--- config.mk ---
export PLATFORM = asap7
export DESIGN_NAME = tgate_config_loader
export DESIGN_NICKNAME = d
export VERILOG_FILES = /design/src/rtl/tgate_config_loader.sv
export SDC_FILE = /design/constraint.sdc
export NUM_CORES = 1
export LEC_CHECK = 0
export ABC_AREA = 1
export BUFFER_PORTS_ARGS = -buffer_cell BUFx2_ASAP7_75t_R
export CAP_MARGIN = 40
export CORE_MARGIN = 3
export CORE_UTILIZATION = 31
export CORNER = BC
export DETAILED_ROUTE_END_ITERATION = 6
export HOLD_SLACK_MARGIN = 5.0
export SYNTH_ARGS = -nofsm -noshare
export SYNTH_HDL_FRONTEND = slang
export SYNTH_SLANG_ARGS = --single-unit
--- constraint.sdc ---
# times in ps, capacitances in fF
create_clock -name clk -period 280 [get_ports clk]
set_clock_uncertainty 15 [all_clocks]
set_input_delay 42 -clock clk [delete_from_list [all_inputs] [get_ports clk]]
set_output_delay 42 -clock clk [all_outputs]
set_load 3 [all_outputs]
--- src/rtl/tgate_config_loader.sv ---
// Serial, parity-checked configuration loader for the transmission-gate fabric.
// Sole writer of the active-low gate enables; a frame is committed only after its parity bit checks out.
module tgate_config_loader #(
  parameter int NUM_GATES  = 16,
  parameter int NUM_FRAMES = 4,
  parameter int FIDX_W     = (NUM_FRAMES > 1) ? $clog2(NUM_FRAMES) : 1
) (
  input  logic                             clk,
  input  logic                             rst_n,
  input  logic                             cfg_start,
  input  logic                             cfg_abort,
  input  logic                             cfg_clear,
  input  logic                             cfg_valid,
  input  logic                             cfg_data,
  output logic                             cfg_ready,
  output logic                             cfg_busy,
  output logic                             cfg_done,
  output logic                             cfg_error,
  output logic [FIDX_W-1:0]                frame_idx,
  output logic [NUM_FRAMES*NUM_GATES-1:0]  sram_en_n
);

  localparam int CNT_W = $clog2(NUM_GATES + 1);
  localparam logic [CNT_W-1:0]  LAST_BIT   = CNT_W'(NUM_GATES - 1);
  localparam logic [CNT_W-1:0]  CNT_MAX    = CNT_W'(NUM_GATES);
  localparam logic [FIDX_W-1:0] LAST_FRAME = FIDX_W'(NUM_FRAMES - 1);

  typedef enum logic [2:0] {
    S_IDLE, S_SHIFT, S_PARITY, S_COMMIT, S_DONE, S_ERROR
  } state_t;

  state_t                          state_q, state_d;
  logic [NUM_GATES-1:0]            shadow_q, shadow_d;
  logic [CNT_W-1:0]                bit_cnt_q, bit_cnt_d;
  logic [FIDX_W-1:0]               frame_idx_q, frame_idx_d;
  logic                            error_q, error_d;
  logic [NUM_FRAMES*NUM_GATES-1:0] sram_q, sram_d;
  logic                            xfer;

  assign xfer = cfg_valid && cfg_ready;

  always_ff @(posedge clk or negedge rst_n) begin
    if (!rst_n) begin
      state_q     <= S_IDLE;
      shadow_q    <= '0;
      bit_cnt_q   <= '0;
      frame_idx_q <= '0;
      error_q     <= 1'b0;
      sram_q      <= '1;
    end else begin
      state_q     <= state_d;
      shadow_q    <= shadow_d;
      bit_cnt_q   <= bit_cnt_d;
      frame_idx_q <= frame_idx_d;
      error_q     <= error_d;
      sram_q      <= sram_d;
    end
  end

  always_comb begin
    state_d     = state_q;
    shadow_d    = shadow_q;
    bit_cnt_d   = bit_cnt_q;
    frame_idx_d = frame_idx_q;
    error_d     = error_q;
    sram_d      = sram_q;

    // Abort beats everything, including a transfer on the same edge; committed frames are kept.
    if (state_q != S_IDLE && cfg_abort) begin
      state_d   = S_IDLE;
      shadow_d  = '0;
      bit_cnt_d = '0;
    end else begin
      case (state_q)
        S_IDLE: begin
          if (cfg_start) begin
            state_d     = S_SHIFT;
            frame_idx_d = '0;
            bit_cnt_d   = '0;
            shadow_d    = '0;
            error_d     = 1'b0;
          end else if (cfg_clear) begin
            sram_d = '1;
          end
        end
        S_SHIFT: begin
          if (xfer) begin
            for (int i = 0; i < NUM_GATES; i++) begin
              if (bit_cnt_q == CNT_W'(i)) shadow_d[i] = cfg_data;
            end
            bit_cnt_d = (bit_cnt_q == CNT_MAX) ? bit_cnt_q : bit_cnt_q + 1'b1;
            if (bit_cnt_q == LAST_BIT) state_d = S_PARITY;
          end
        end
        S_PARITY: begin
          if (xfer) begin
            if ((^{shadow_q, cfg_data}) == 1'b0) begin
              state_d = S_COMMIT;
            end else begin
              state_d = S_ERROR;
              error_d = 1'b1;
            end
          end
        end
        S_COMMIT: begin
          // Config bit 1 means the gate conducts, so the stored enable is inverted.
          for (int f = 0; f < NUM_FRAMES; f++) begin
            if (frame_idx_q == FIDX_W'(f)) sram_d[f*NUM_GATES +: NUM_GATES] = ~shadow_q;
          end
          if (frame_idx_q == LAST_FRAME) begin
            state_d = S_DONE;
          end else begin
            state_d     = S_SHIFT;
            frame_idx_d = frame_idx_q + 1'b1;
            bit_cnt_d   = '0;
            shadow_d    = '0;
          end
        end
        S_DONE:  state_d = S_IDLE;
        S_ERROR: state_d = S_IDLE;
        default: state_d = S_IDLE;
      endcase
    end
  end

  always_comb begin
    cfg_ready = (state_q == S_SHIFT) || (state_q == S_PARITY);
    cfg_busy  = (state_q != S_IDLE);
    cfg_done  = (state_q == S_DONE);
  end

  assign cfg_error = error_q;
  assign frame_idx = frame_idx_q;
  assign sram_en_n = sram_q;

endmodule
After elaboration in Yosys (flattened, before gate mapping) --
Cells that the tools add are included.
Operators by class: $add $sub $neg 2, multiply operators 0, divide/modulo/power cells 0, magnitude comparators 0, eq/ne operators 54, shift operators 0, mux-type cells 49, bitwise gates (word level) 2, reduce and logical (&&, ||, !) cells 35
Operators with widths (number):
- 2-to-1 mux 16 bit | 8
- 2-to-1 mux 64 bit | 2
- one-hot mux 64 bit (2 select lines) | 1
- AND reduction 5 bit | 22
- inequality test 3 bit (second input constant) | 21
- one-hot mux 16 bit (3 select lines) | 1
- equality test 5 x 4 -> 1 bit (second input constant) | 8
- 2-to-1 mux 5 bit | 5
- 2-to-1 mux 3 bit | 7
- equality test 5 x 3 -> 1 bit (second input constant) | 4
- inequality test 2 bit (second input constant) | 10
- 2-to-1 mux 1 bit | 19
- parity 17 bit | 1
- NOT 16 bit | 1
- one-hot mux 5 bit (3 select lines) | 1
- one-hot mux 3 bit (4 select lines) | 1
- equality test 5 x 2 -> 1 bit (second input constant) | 2
- AND reduction 4 bit | 2
- equality test 3 x 2 -> 1 bit (second input constant) | 2
- adder 5 x 1 -> 5 bit (second input constant) | 1
- equality test 5 x 1 -> 1 bit (second input constant) | 1
- equality test 5 bit (second input constant) | 1
- zero test 5 bit | 1
- equality test 2 bit (second input constant) | 2
- other kinds (15) | 18
Word-level totals: flip-flop bits (word level) 91, latch bits 0, RAM bits 0, bits in read-only memories 0, bits of input ports 7, output and inout port bits 70, memories kept 0

Longest topological paths before layout --
Gate-level depths: netlist (run 1).
depth in word-level cells 6, depth in mapped cells 11, gate-level depth less buffers 11

Least setup slack after synthesis (run 1) --
No wires, ideal clock.
kind reg-to-reg, start register state_q[2], end register sram_q[11] (netlist: sram_en_n[11]), library setup time 14.7 ps, data arrival time 213.3 ps, data required time 250.3 ps, path slack 37.0 ps, cell stages (with the launch flop) 11, path through DFFASRHQNx1 -> AND3x4 -> INVx6 -> NOR2x2 -> NAND2x2 -> AOI21x1 -> NAND2x2 -> INVx5 -> BUFx12f -> OA21x2 -> AO21x2
Between the ends: longest elaborated chain between the ends 4, elaborated cells on any way between the ends 11
Ends and longest elaborated chain:
- start: declaration | RTL line 32 | state_t state_q, state_d;
- start signal: assignment | RTL line 51 | state_q <= state_d;
- nonzero test 3 bit
- named net cfg_busy | RTL line 16 | output logic cfg_busy,
- logical AND 1 bit | RTL line 69 | if (state_q != S_IDLE && cfg_abort) begin
- NOT 1 bit (no line)
- AND reduction 5 bit (no line)
- end signal: assignment | RTL line 56 | sram_q <= sram_d;
- end: declaration | RTL line 37 | logic [NUM_FRAMES*NUM_GATES-1:0] sram_q, sram_d;
The timed path passes the listed nets, and every way through them passes these cells. A chain may end at the register's enable or synchronous reset.

Worst setup path after layout (run 1) --
start register state_q[0], end register bit_cnt_q[4]
Between the ends: longest elaborated chain between the ends 5, elaborated cells on any way between the ends 16
Ends and longest elaborated chain:
- equality test 3 x 1 -> 1 bit / equality test 3 x 2 -> 1 bit (equally long branches) | RTL line 74, 127
- logical OR 1 bit | RTL line 127 | cfg_ready = (state_q == S_SHIFT) || (state_q == S_PARITY);
- logical AND 1 bit | RTL line 40 | assign xfer = cfg_valid && cfg_ready;
- inequality test 3 bit (no line)
- AND reduction 5 bit (no line)
- end signal: assignment | RTL line 53 | bit_cnt_q <= bit_cnt_d;
- end: declaration | RTL line 34 | logic [CNT_W-1:0] bit_cnt_q, bit_cnt_d;
Several ways; a longest one is shown, not always the timed one.

==> flow_summary.yaml, run 1 <==
yosys:
  synth_compound_area_share_pct: 26.4
  synth_fa_ha_area_share_pct: 0
  synth_comb_area_leader: "compound AO/OA/AOI/OAI gates"
  avgSynthCellArea_um2: 0.142
  yosysUniqueCellTypes: 29
  synth-simple-area-share_pct: 13.2
  netlist_instances: 518
  synth_seq_cells: 91
  synthTopCellsByArea: "DFFASRHQNx1 (47%), OA21x2 (11%), AO21x1 (5.7%)"
  synth_async_sr_flop_share_pct: 100
  yosysTopAreaCell: "DFFASRHQNx1"
  synth_xor_area_share_pct: 3.50
  yosysTopAreaCellShare_pct: 47.0
  yosysMostFrequentCell: "DFFASRHQNx1"
  ys_top_cells_by_count: "DFFASRHQNx1 (91), INVx1 (87), OA21x2 (79)"
  synth_area_um2: 73.4
  yosys_warnings: 1
  ys_seq_area_share_pct: 47.0
  ys_dominant_reg_cell: "DFFASRHQNx1"
route:
  firstDrtPassIters: 3
  drt-m2-wl_um: 672
  dr_wl_m4_um: 145
  wl_per_cell_um: 2.07
  antenna_left: 0
  vias_per_cell: 6.23
  wl_m3_um: 801
  drt_iter0_markers: 70
  drc_errors: 0
  wl_um: 1670
  num_vias: 5043
floorplanning:
  io_pins: 77
  initial_core_util_pct: 31.7
  rows: 56
  die-area_um2: 457
  fp.dieW_um: 21.4
  dieHeight_um: 21.4
  core_region_area_um2: 232
worst_setup_path:
  slowest_delay_ps: 58
  path_class: "reg -> reg"
  cp.required_ps: 302
  crit_fanout: 22
  startpoint_type: "register"
  setup.worst_path.end_class: "register"
  crit_chain: "INVx2 -> NAND2x2 -> NOR2x1 -> AND3x1 -> NAND2x1 -> AND3x4 -> NAND2x1 -> INVx1 -> NOR2x1 -> AO21x1"
  cp.arrival_ps: 280
  crit_slowest_cell: "DFFASRHQNx1"
clock_tree:
  cts_tree: "done"
  cts_repair_resize_count: 0
  cts_setup_buffers: 0
  numCtsBuffers: 9
  clk_pin_slew_ps: 23
  clock-root-buffer: "BUFx4"
  cts.sinks: 91
  cts_hold_buf: 6
  cts.path.max_buffers: 2
  h-tree-depth: 3
  clk_latency_ps: 50
timing:
  max-slew-margin-rel_pct: 66.3
  worst_pin_slew_ps: 108
  rsz0062_at_grt: "no"
  slew_viol_final: 0
  post-route-min-period_ps: 258
  fmax_mhz: 3870
  period_share_pct: 92.3
  fin_setup_tns_ps: 0
  report.final.hold_viol_count: 0
  setup_viol: 0
  fin_ws_ps: 21.6
grt:
  grt_max_degree: 65
  grt_pass1_vias: 4546
  grt_use_total_pct: 4.44
  grt_pass1_wl_um: 2560
  grt_overflow: 0
placement:
  placedCellCount: 787
  place_hpwl_um: 1260
  port_buffers: 76
  dp_slack_ps: 27.4
  dpl_cell_area_um2: 85.0
  place.gp.congestion: 0.537
pwr:
  irDropWorstVdd_v: 0.00924
  powerDensity_mw_per_mm2: 36500
  power_uw: 3200
  p_leak_uw: 0.0417
finish:
  n_antenna_cell: 0
  final_nets: 699
  syn_to_final_growth_pct: 19.3
  n_fill_cell: 1211
  fin_area_um2: 87.6
  stdcell_count: 809
  drive_gt1_share_pct: 39.6
worst_hold_path:
  min_path_type: "in -> reg"
outcome:
  outcome: "complete, no violations"
run:
  cap_violations: 0
path summary, 6_finish.rpt:
path                            startpoint             to  slack, ps  depth (start not counted)
worst min-delay path             cfg_valid     state_q[0]         10                          4
worst min register to register   cfg_error      cfg_error         23                          1
min in group asynchronous            rst_n  sram_en_n[15]         15                          3
worst max register to register  state_q[0]   bit_cnt_q[4]         22                         10
max in group asynchronous            rst_n  sram_en_n[25]        152                          4
worst max-delay path            state_q[0]   bit_cnt_q[4]         22                         10
kinds of logic after synthesis:
| kind of cell | after synthesis |
|---|---|
| flip-flops | 91 |
| AND/OR/NAND/NOR | 97 |
| other | 1 |
| XOR/XNOR | 16 |
| AO/OA/AOI/OAI | 193 |
| buffers and inverters | 120 |
layer usage:
layer / global-route usage (%) / up-vias / part of all wire (%)
M1: - / 1926 / -
M2: 10.0 / 2856 / 40
M3: 8.73 / 209 / 48
M4: 1.69 / 52 / 8.7
M5: 1.18 / 0 / 3.1
M6: 0 / 0 / 0
M7: 0 / - / 0
where the power goes:
part	total [uW]	internal, uW	switching [uW]
Clock	303	117	186
Sequential	943	814	128
Combinational	1950	896	1060
sequential cells by signal, summed over array words and instances (netlist names):
name       cells
state_q        3
frame_idx      2
bit_cnt_q      5
shadow_q      16
sram_en_n     64
cfg_error      1
final cells by class:
type	count	area, um^2	share of cell area (%)
sequential	91	34.5	39.4
timing repair buffer	99	7.65	8.74
multi-input combinational	306	31.6	36.1
clock inverter	6	0.962	1.10
inverter	94	4.48	5.11
tap	112	3.27	3.73
clock buffer	10	1.15	1.32
tie	91	3.98	4.54
critical path: cells and delay by family (launching register included):
family	cells	cell delay (ps)
buffers and inverters	2	29
AO/OA/AOI/OAI	1	13
AND/OR/NAND/NOR	7	127
flip-flops	1	58
placed cells by master (no fill, tap or decap), types with 3 or more instances in the layout:
master       synthesis  layout
BUFx3                9      15
AND2x2               8       8
INVx4                1       3
OAI21x1             16      16
AO21x2              40      40
INVx5                4       4
BUFx4                0       9
NAND2x1             24      24
AND4x1               3       3
XOR2x2              14      14
TIEHIx1              1      91
AND3x1              20      20
BUFx2               13      81
OA21x2              79      79
NOR2x1              24      24
NAND2x2              7       7
AO21x1              48      48
BUFx6f               0       3
DFFASRHQNx1         91      91
AOI21x1             10      10
INVx1               87      87
stage by stage:
stage                     utilization, %  hold slack (ps)
after floorplan                        -             1.21
after global placement              36.7             23.1
after detailed placement            36.7             23.2
after CTS                           37.8             7.23
after global routing                37.8             6.86
final                               37.8             9.55
Note: power is estimated with default switching activity, not from simulation.
==> run 2: changes to the inputs <==
==> constraint.sdc (replaced) <==
# times in ps, capacitances in fF
create_clock -name clk -period 260 [get_ports clk]
set_clock_uncertainty 15 [all_clocks]
set_input_delay 39 -clock clk [delete_from_list [all_inputs] [get_ports clk]]
set_output_delay 39 -clock clk [all_outputs]
set_load 3 [all_outputs]
==> run 2 against run 1 <==
Final area up 1.3%. Sequential power up 4.0%. Highest routed layer unchanged. Register-to-register slack worse by 13 ps. Sequential cell count unchanged. Critical endpoint is now sram_en_n[56]. Setup slack worse by 13 ps. Total power up 9.0%.
==> flow_summary.yaml, run 2 (same netlist as run 1, synthesis figures left out) <==
worst_setup_path:
  startpoint_type: "register"
  setup.worst_path.end_class: "register"
  cp.arrival_ps: 272
  crit_fanout: 20
  cp.required_ps: 281
  path_class: "reg -> reg"
route:
  num_vias: 5071
  drc_errors: 0
  wl_um: 1690
  wl_per_cell_um: 2.05
  wl_m3_um: 809
  vias_per_cell: 6.14
  drt_iter0_markers: 70
  firstDrtPassIters: 3
  drt-m2-wl_um: 680
  antenna_left: 0
  dr_wl_m4_um: 143
finish:
  stdcell_count: 826
  final_nets: 716
  fin_area_um2: 88.8
  syn_to_final_growth_pct: 20.9
  largest_register_ff_count: 64
  n_fill_cell: 1223
  n_antenna_cell: 0
  final_cell_mix: "DFFASRHQNx1 (91), TIEHIx1 (91), INVx1 (87)"
  drive_gt1_share_pct: 41.0
timing:
  fmax_mhz: 3980
  period_share_pct: 96.6
  fin_ws_ps: 8.89
  worst_pin_slew_ps: 148
  post-route-min-period_ps: 251
  holdWs_ps: 8.24
  setup_viol: 0
  slew_viol_final: 0
  max-slew-margin-rel_pct: 53.8
  rsz0062_at_grt: "no"
  fin_setup_tns_ps: 0
  report.final.hold_viol_count: 0
grt:
  grt_pass1_vias: 4615
  grt_overflow: 0
  grt_max_degree: 52
  grt_use_total_pct: 4.54
  grt_pass1_wl_um: 2610
run:
  cap_violations: 0
floorplanning:
  fp.dieW_um: 21.4
  rows: 56
  dieHeight_um: 21.4
  die-area_um2: 457
  io_pins: 77
  core_region_area_um2: 232
  initial_core_util_pct: 31.7
pwr:
  irDropWorstVdd_v: 0.00951
  switchingPower_uw: 1470
  clockPowerShare_pct: 9.1
  powerDensity_mw_per_mm2: 39300
  p_leak_uw: 0.0437
  p_comb_share_pct: 62.8
  seqPwrFrac_pct: 28.1
  swShare_pct: 42.1
  p_int_uw: 2020
placement:
  port_buffers: 76
  placedCellCount: 803
  place.gp.congestion: 0.533
  place_hpwl_um: 1300
  dp_slack_ps: 1.99
  dpl_cell_area_um2: 86.5
clock_tree:
  numCtsBuffers: 9
  clk_latency_ps: 49
  cts.sinks: 91
  cts_repair_resize_count: 0
  cts_tree: "done"
  cts.path.max_buffers: 2
  clock-root-buffer: "BUFx4"
  h-tree-depth: 3
  clk_pin_slew_ps: 21
worst_hold_path:
  min_path_type: "in -> reg"
outcome:
  outcome: "complete, no violations"
run 2: cell types whose count changed in the layout (fill, tap and decap cells not counted):
cell	delta
INVx5	+1
CKINVDCx5p33	-2
INVx4	-1
BUFx3	+16
BUFx6f	+2
BUFx2	+1
BUFx12	-1
BUFx8	+2
INVx3	-1
run 2: layer usage:
| layer | up-vias | track usage (%) | share of wire, % |
|---|---|---|---|
| M7 | - | 0 | 0 |
| M6 | 0 | 0 | 0 |
| M5 | 0 | 1.42 | 3.5 |
| M4 | 53 | 1.46 | 8.5 |
| M3 | 243 | 8.71 | 48 |
| M2 | 2815 | 10.5 | 40 |
| M1 | 1960 | - | - |
run 2: per-stage QoR:
step | total power, uW | utilization [%]
2_1_floorplan | 2750 | -
3_3_place_gp | 3190 | 37.3
3_5_place_dp | 3200 | 37.3
4_1_cts | 3520 | 38.2
5_1_grt | 3640 | 38.3
6_report | 3490 | 38.3
run 2: final cells by class:
type | count | area [um^2] | area share (%)
repair buffers | 116 | 9.27 | 10.4
inverters | 94 | 4.48 | 5.04
tie cells | 91 | 3.98 | 4.48
flip-flops and latches | 91 | 34.5 | 38.9
well taps | 112 | 3.27 | 3.68
multi-input cells | 306 | 31.6 | 35.6
clock inverters | 3 | 0.262 | 0.296
clock buffers | 13 | 1.41 | 1.59
run 2: what timing repair did:
item / in CTS / in global routing
endpoints found under the hold margin: 6 / 0
endpoints found under the setup margin: 18 / 64
pin swaps: 1 / 1
hold buffers: 5 / 0
setup buffers: 0 / 2
run 2: power by group through the flow:
stage | logic, uW | clock network (uW) | registers [uW]
after floorplan | 1740 | 0 | 1010
after global placement | 2200 | 0 | 997
after detailed placement | 2200 | 0 | 1000
final | 2190 | 316 | 981
after CTS | 2210 | 323 | 983
after global routing | 2310 | 337 | 993
run 2: worst paths after layout:
| path | startpoint | endpoint | slack, ps | cells after the start |
|---|---|---|---|---|
| setup / recovery | state_q[0] | sram_en_n[56] | 9 | 9 |
| hold / removal | cfg_valid | state_q[0] | 8 | 4 |
| setup reg to reg | state_q[0] | sram_en_n[56] | 9 | 9 |
| hold reg to reg | cfg_error | cfg_error | 25 | 1 |
| max in group asynchronous | rst_n | sram_en_n[58] | 139 | 3 |
| min in group asynchronous | rst_n | sram_en_n[0] | 12 | 2 |
run 2: critical path, stage by stage, from the launching register on:
cell and delay (ps):
DFFASRHQNx1 54, INVx2 13, NAND2x2 13, NOR2x1 19, INVx4 19, AOI21x1 14, BUFx6f 18, NAND2x2 13
BUFx3 25, AO21x2 22
==> run 3: changes to the inputs <==
--- a/config.mk
+++ b/config.mk
@@ -5,7 +5,6 @@
 export SDC_FILE = /design/constraint.sdc
 export NUM_CORES = 1
 export LEC_CHECK = 0
-export ABC_AREA = 1
 export BUFFER_PORTS_ARGS = -buffer_cell BUFx2_ASAP7_75t_R
 export CAP_MARGIN = 40
 export CORE_MARGIN = 3
==> run 3 against run 2 <==
Critical path depth is 2 lower. Synthesized cell count down 5.0%. Combinational power shrank 72%. Largest power group unchanged. Register-to-register slack better by 9 ps. Count of clock-buffer cells in the layout unchanged. Routed wire length shrank 6.1%. Synthesized area decreased by 4.5%. Total power is 59% lower. Sequential share of layout area grew 2.0 points. Worst hold slack improved by 1.8 ps. Sequential power down 51%.
==> flow_summary.yaml, run 3 <==
timing:
  setup_viol: 0
  worst_pin_slew_ps: 83.2
  rsz0062_at_grt: "no"
  slew_viol_final: 0
  fmax_mhz: 4130
  post-route-min-period_ps: 242
  fin_setup_tns_ps: 0
  report.final.hold_viol_count: 0
  max-slew-margin-rel_pct: 74.0
  period_share_pct: 93.2
outcome:
  outcome: "complete, no violations"
route:
  drt-m2-wl_um: 637
  firstDrtPassIters: 3
  wl_per_cell_um: 2.04
  drt_iter0_markers: 79
  wl_um: 1590
  antenna_left: 0
  num_vias: 4825
  dr_wl_m4_um: 149
  wl_m3_um: 753
  vias_per_cell: 6.19
  drc_errors: 0
yosys:
  netlist_instances: 492
  yosysUniqueCellTypes: 33
  synth_seq_cells: 91
  yosysTopAreaCell: "DFFASRHQNx1"
  synth_area_um2: 70.1
  yosysMostFrequentCell: "DFFASRHQNx1"
  ys_seq_area_share_pct: 49.2
  ys_top_cells_by_count: "DFFASRHQNx1 (91), INVx1 (85), NAND2x1 (72)"
  synth_async_sr_flop_share_pct: 100
  yosys_warnings: 1
  synthTopCellsByArea: "DFFASRHQNx1 (49%), OA21x2 (9.8%), NAND2x1 (9.0%)"
  avgSynthCellArea_um2: 0.142
  yosysTopAreaCellShare_pct: 49.2
  ys_dominant_reg_cell: "DFFASRHQNx1"
placement:
  port_buffers: 76
  placedCellCount: 757
  place_hpwl_um: 1210
  place.gp.congestion: 0.525
finish:
  stdcell_count: 779
  syn_to_final_growth_pct: 20.6
  drive_gt1_share_pct: 36.2
  n_fill_cell: 1082
  final_nets: 673
  largest_register_ff_count: 64
  final_cell_mix: "DFFASRHQNx1 (91), TIEHIx1 (91), INVx1 (85)"
  n_antenna_cell: 0
pwr:
  clockPowerShare_pct: 22.8
  irDropWorstVdd_v: 0.00447
  swShare_pct: 42.1
  switchingPower_uw: 596
  p_leak_uw: 0.0513
  p_int_uw: 819
  seqPwrFrac_pct: 34.1
  power_uw: 1410
  p_comb_share_pct: 43.1
  powerDensity_mw_per_mm2: 16700
clock_tree:
  h-tree-depth: 3
  numCtsBuffers: 9
  clk_latency_ps: 49
  cts_repair_resize_count: 0
  cts_tree: "done"
  clk_pin_slew_ps: 21
  cts.path.max_buffers: 2
  cts.sinks: 91
  clock-root-buffer: "BUFx4"
floorplanning:
  dieHeight_um: 21.0
  rows: 54
  fp.dieW_um: 21.0
  initial_core_util_pct: 32.1
  core_region_area_um2: 218
  io_pins: 77
  die-area_um2: 442
worst_setup_path:
  path_common_cell: "AO21x1"
  crit_slowest_cell: "DFFASRHQNx1"
  setup.worst_path.end_class: "register"
  cp.required_ps: 280
  startpoint_type: "register"
  crit_fanout: 32
  slowest_delay_ps: 56
  crit_chain: "BUFx3 -> OR3x1 -> AO21x1 -> AO21x1 -> BUFx6f -> NAND2x1 -> OA21x2"
  cp.arrival_ps: 262
  path_class: "reg -> reg"
grt:
  grt_use_total_pct: 4.35
  grt_pass1_wl_um: 2440
  grt_overflow: 0
  grt_pass1_vias: 4337
  grt_max_degree: 33
run:
  cap_violations: 0
worst_hold_path:
  min_path_type: "in -> reg"
[run 3: path summary, 6_finish.rpt]
check | from | to | slack, ps | depth (start not counted)
min in group asynchronous | rst_n | sram_en_n[41] | 14 | 4
max | state_q[0] | sram_en_n[41] | 18 | 7
min reg2reg | cfg_error | cfg_error | 31 | 1
min | cfg_start | frame_idx[1] | 10 | 4
max in group asynchronous | rst_n | sram_en_n[53] | 148 | 5
max reg2reg | state_q[0] | sram_en_n[41] | 18 | 7
[run 3: critical path: cells and delay by family, from the launching register on]
family	cells	cell delay, ps
compound gates	3	60
buf+inv	2	45
flops	1	56
simple gates	2	36
[run 3: through the flow]
step / hold WS (ps) / worst slack, ps / cell area, um^2 / utilization (%)
floorplan: -1.79 / 25.9 / 74.0 / -
global placement: 31.0 / 27.2 / 82.3 / 37.8
detailed placement: 29.7 / 23.9 / 82.3 / 37.8
CTS: 8.13 / 18.1 / 84.5 / 38.7
global route: 7.53 / 11.2 / 84.5 / 38.7
finish: 10.0 / 17.7 / 84.5 / 38.7
[run 3: layout make-up]
type	instances	area [um^2]	area share (%)
tie	91	3.98	4.71
tap	108	3.15	3.73
clock buffer	13	1.47	1.74
multi-input combinational	289	29.7	35.1
inverter	85	3.72	4.40
clock inverter	3	0.248	0.293
timing repair buffer	99	7.76	9.18
sequential	91	34.5	40.8
[run 3: cells by family (layout without fill, tap and decap cells)]
group	after synthesis	after routing	share of synthesized area [%]
AO/OA/AOI/OAI	110	110	17.3
XOR/XNOR	17	17	3.89
buffers and inverters	111	200	8.36
flip-flops	91	91	49.2
other	1	91	0.0624
AND/OR/NAND/NOR	162	162	21.1
[run 3: routing by layer]
layer	GRT usage [%]	share of wire (%)
M2	10.2	40
M3	8.19	47
M4	1.54	9.4
M5	1.24	3.0
M6	0	0
M7	0	0
[run 3: power by group through the flow]
stage                     clock [uW]  combinational (uW)  sequential (uW)
after floorplan                    0                 531              485
final                            323                 609              482
after global routing             342                 643              484
after global placement             0                 605              495
after detailed placement           0                 610              496
after CTS                        330                 615              482
[run 3: what timing repair did]
action | CTS | global route
endpoints found under the setup margin | 0 | 0
hold buffers | 6 | 0
hold endpoints to repair | 20 | 0
setup buffers | 0 | 0
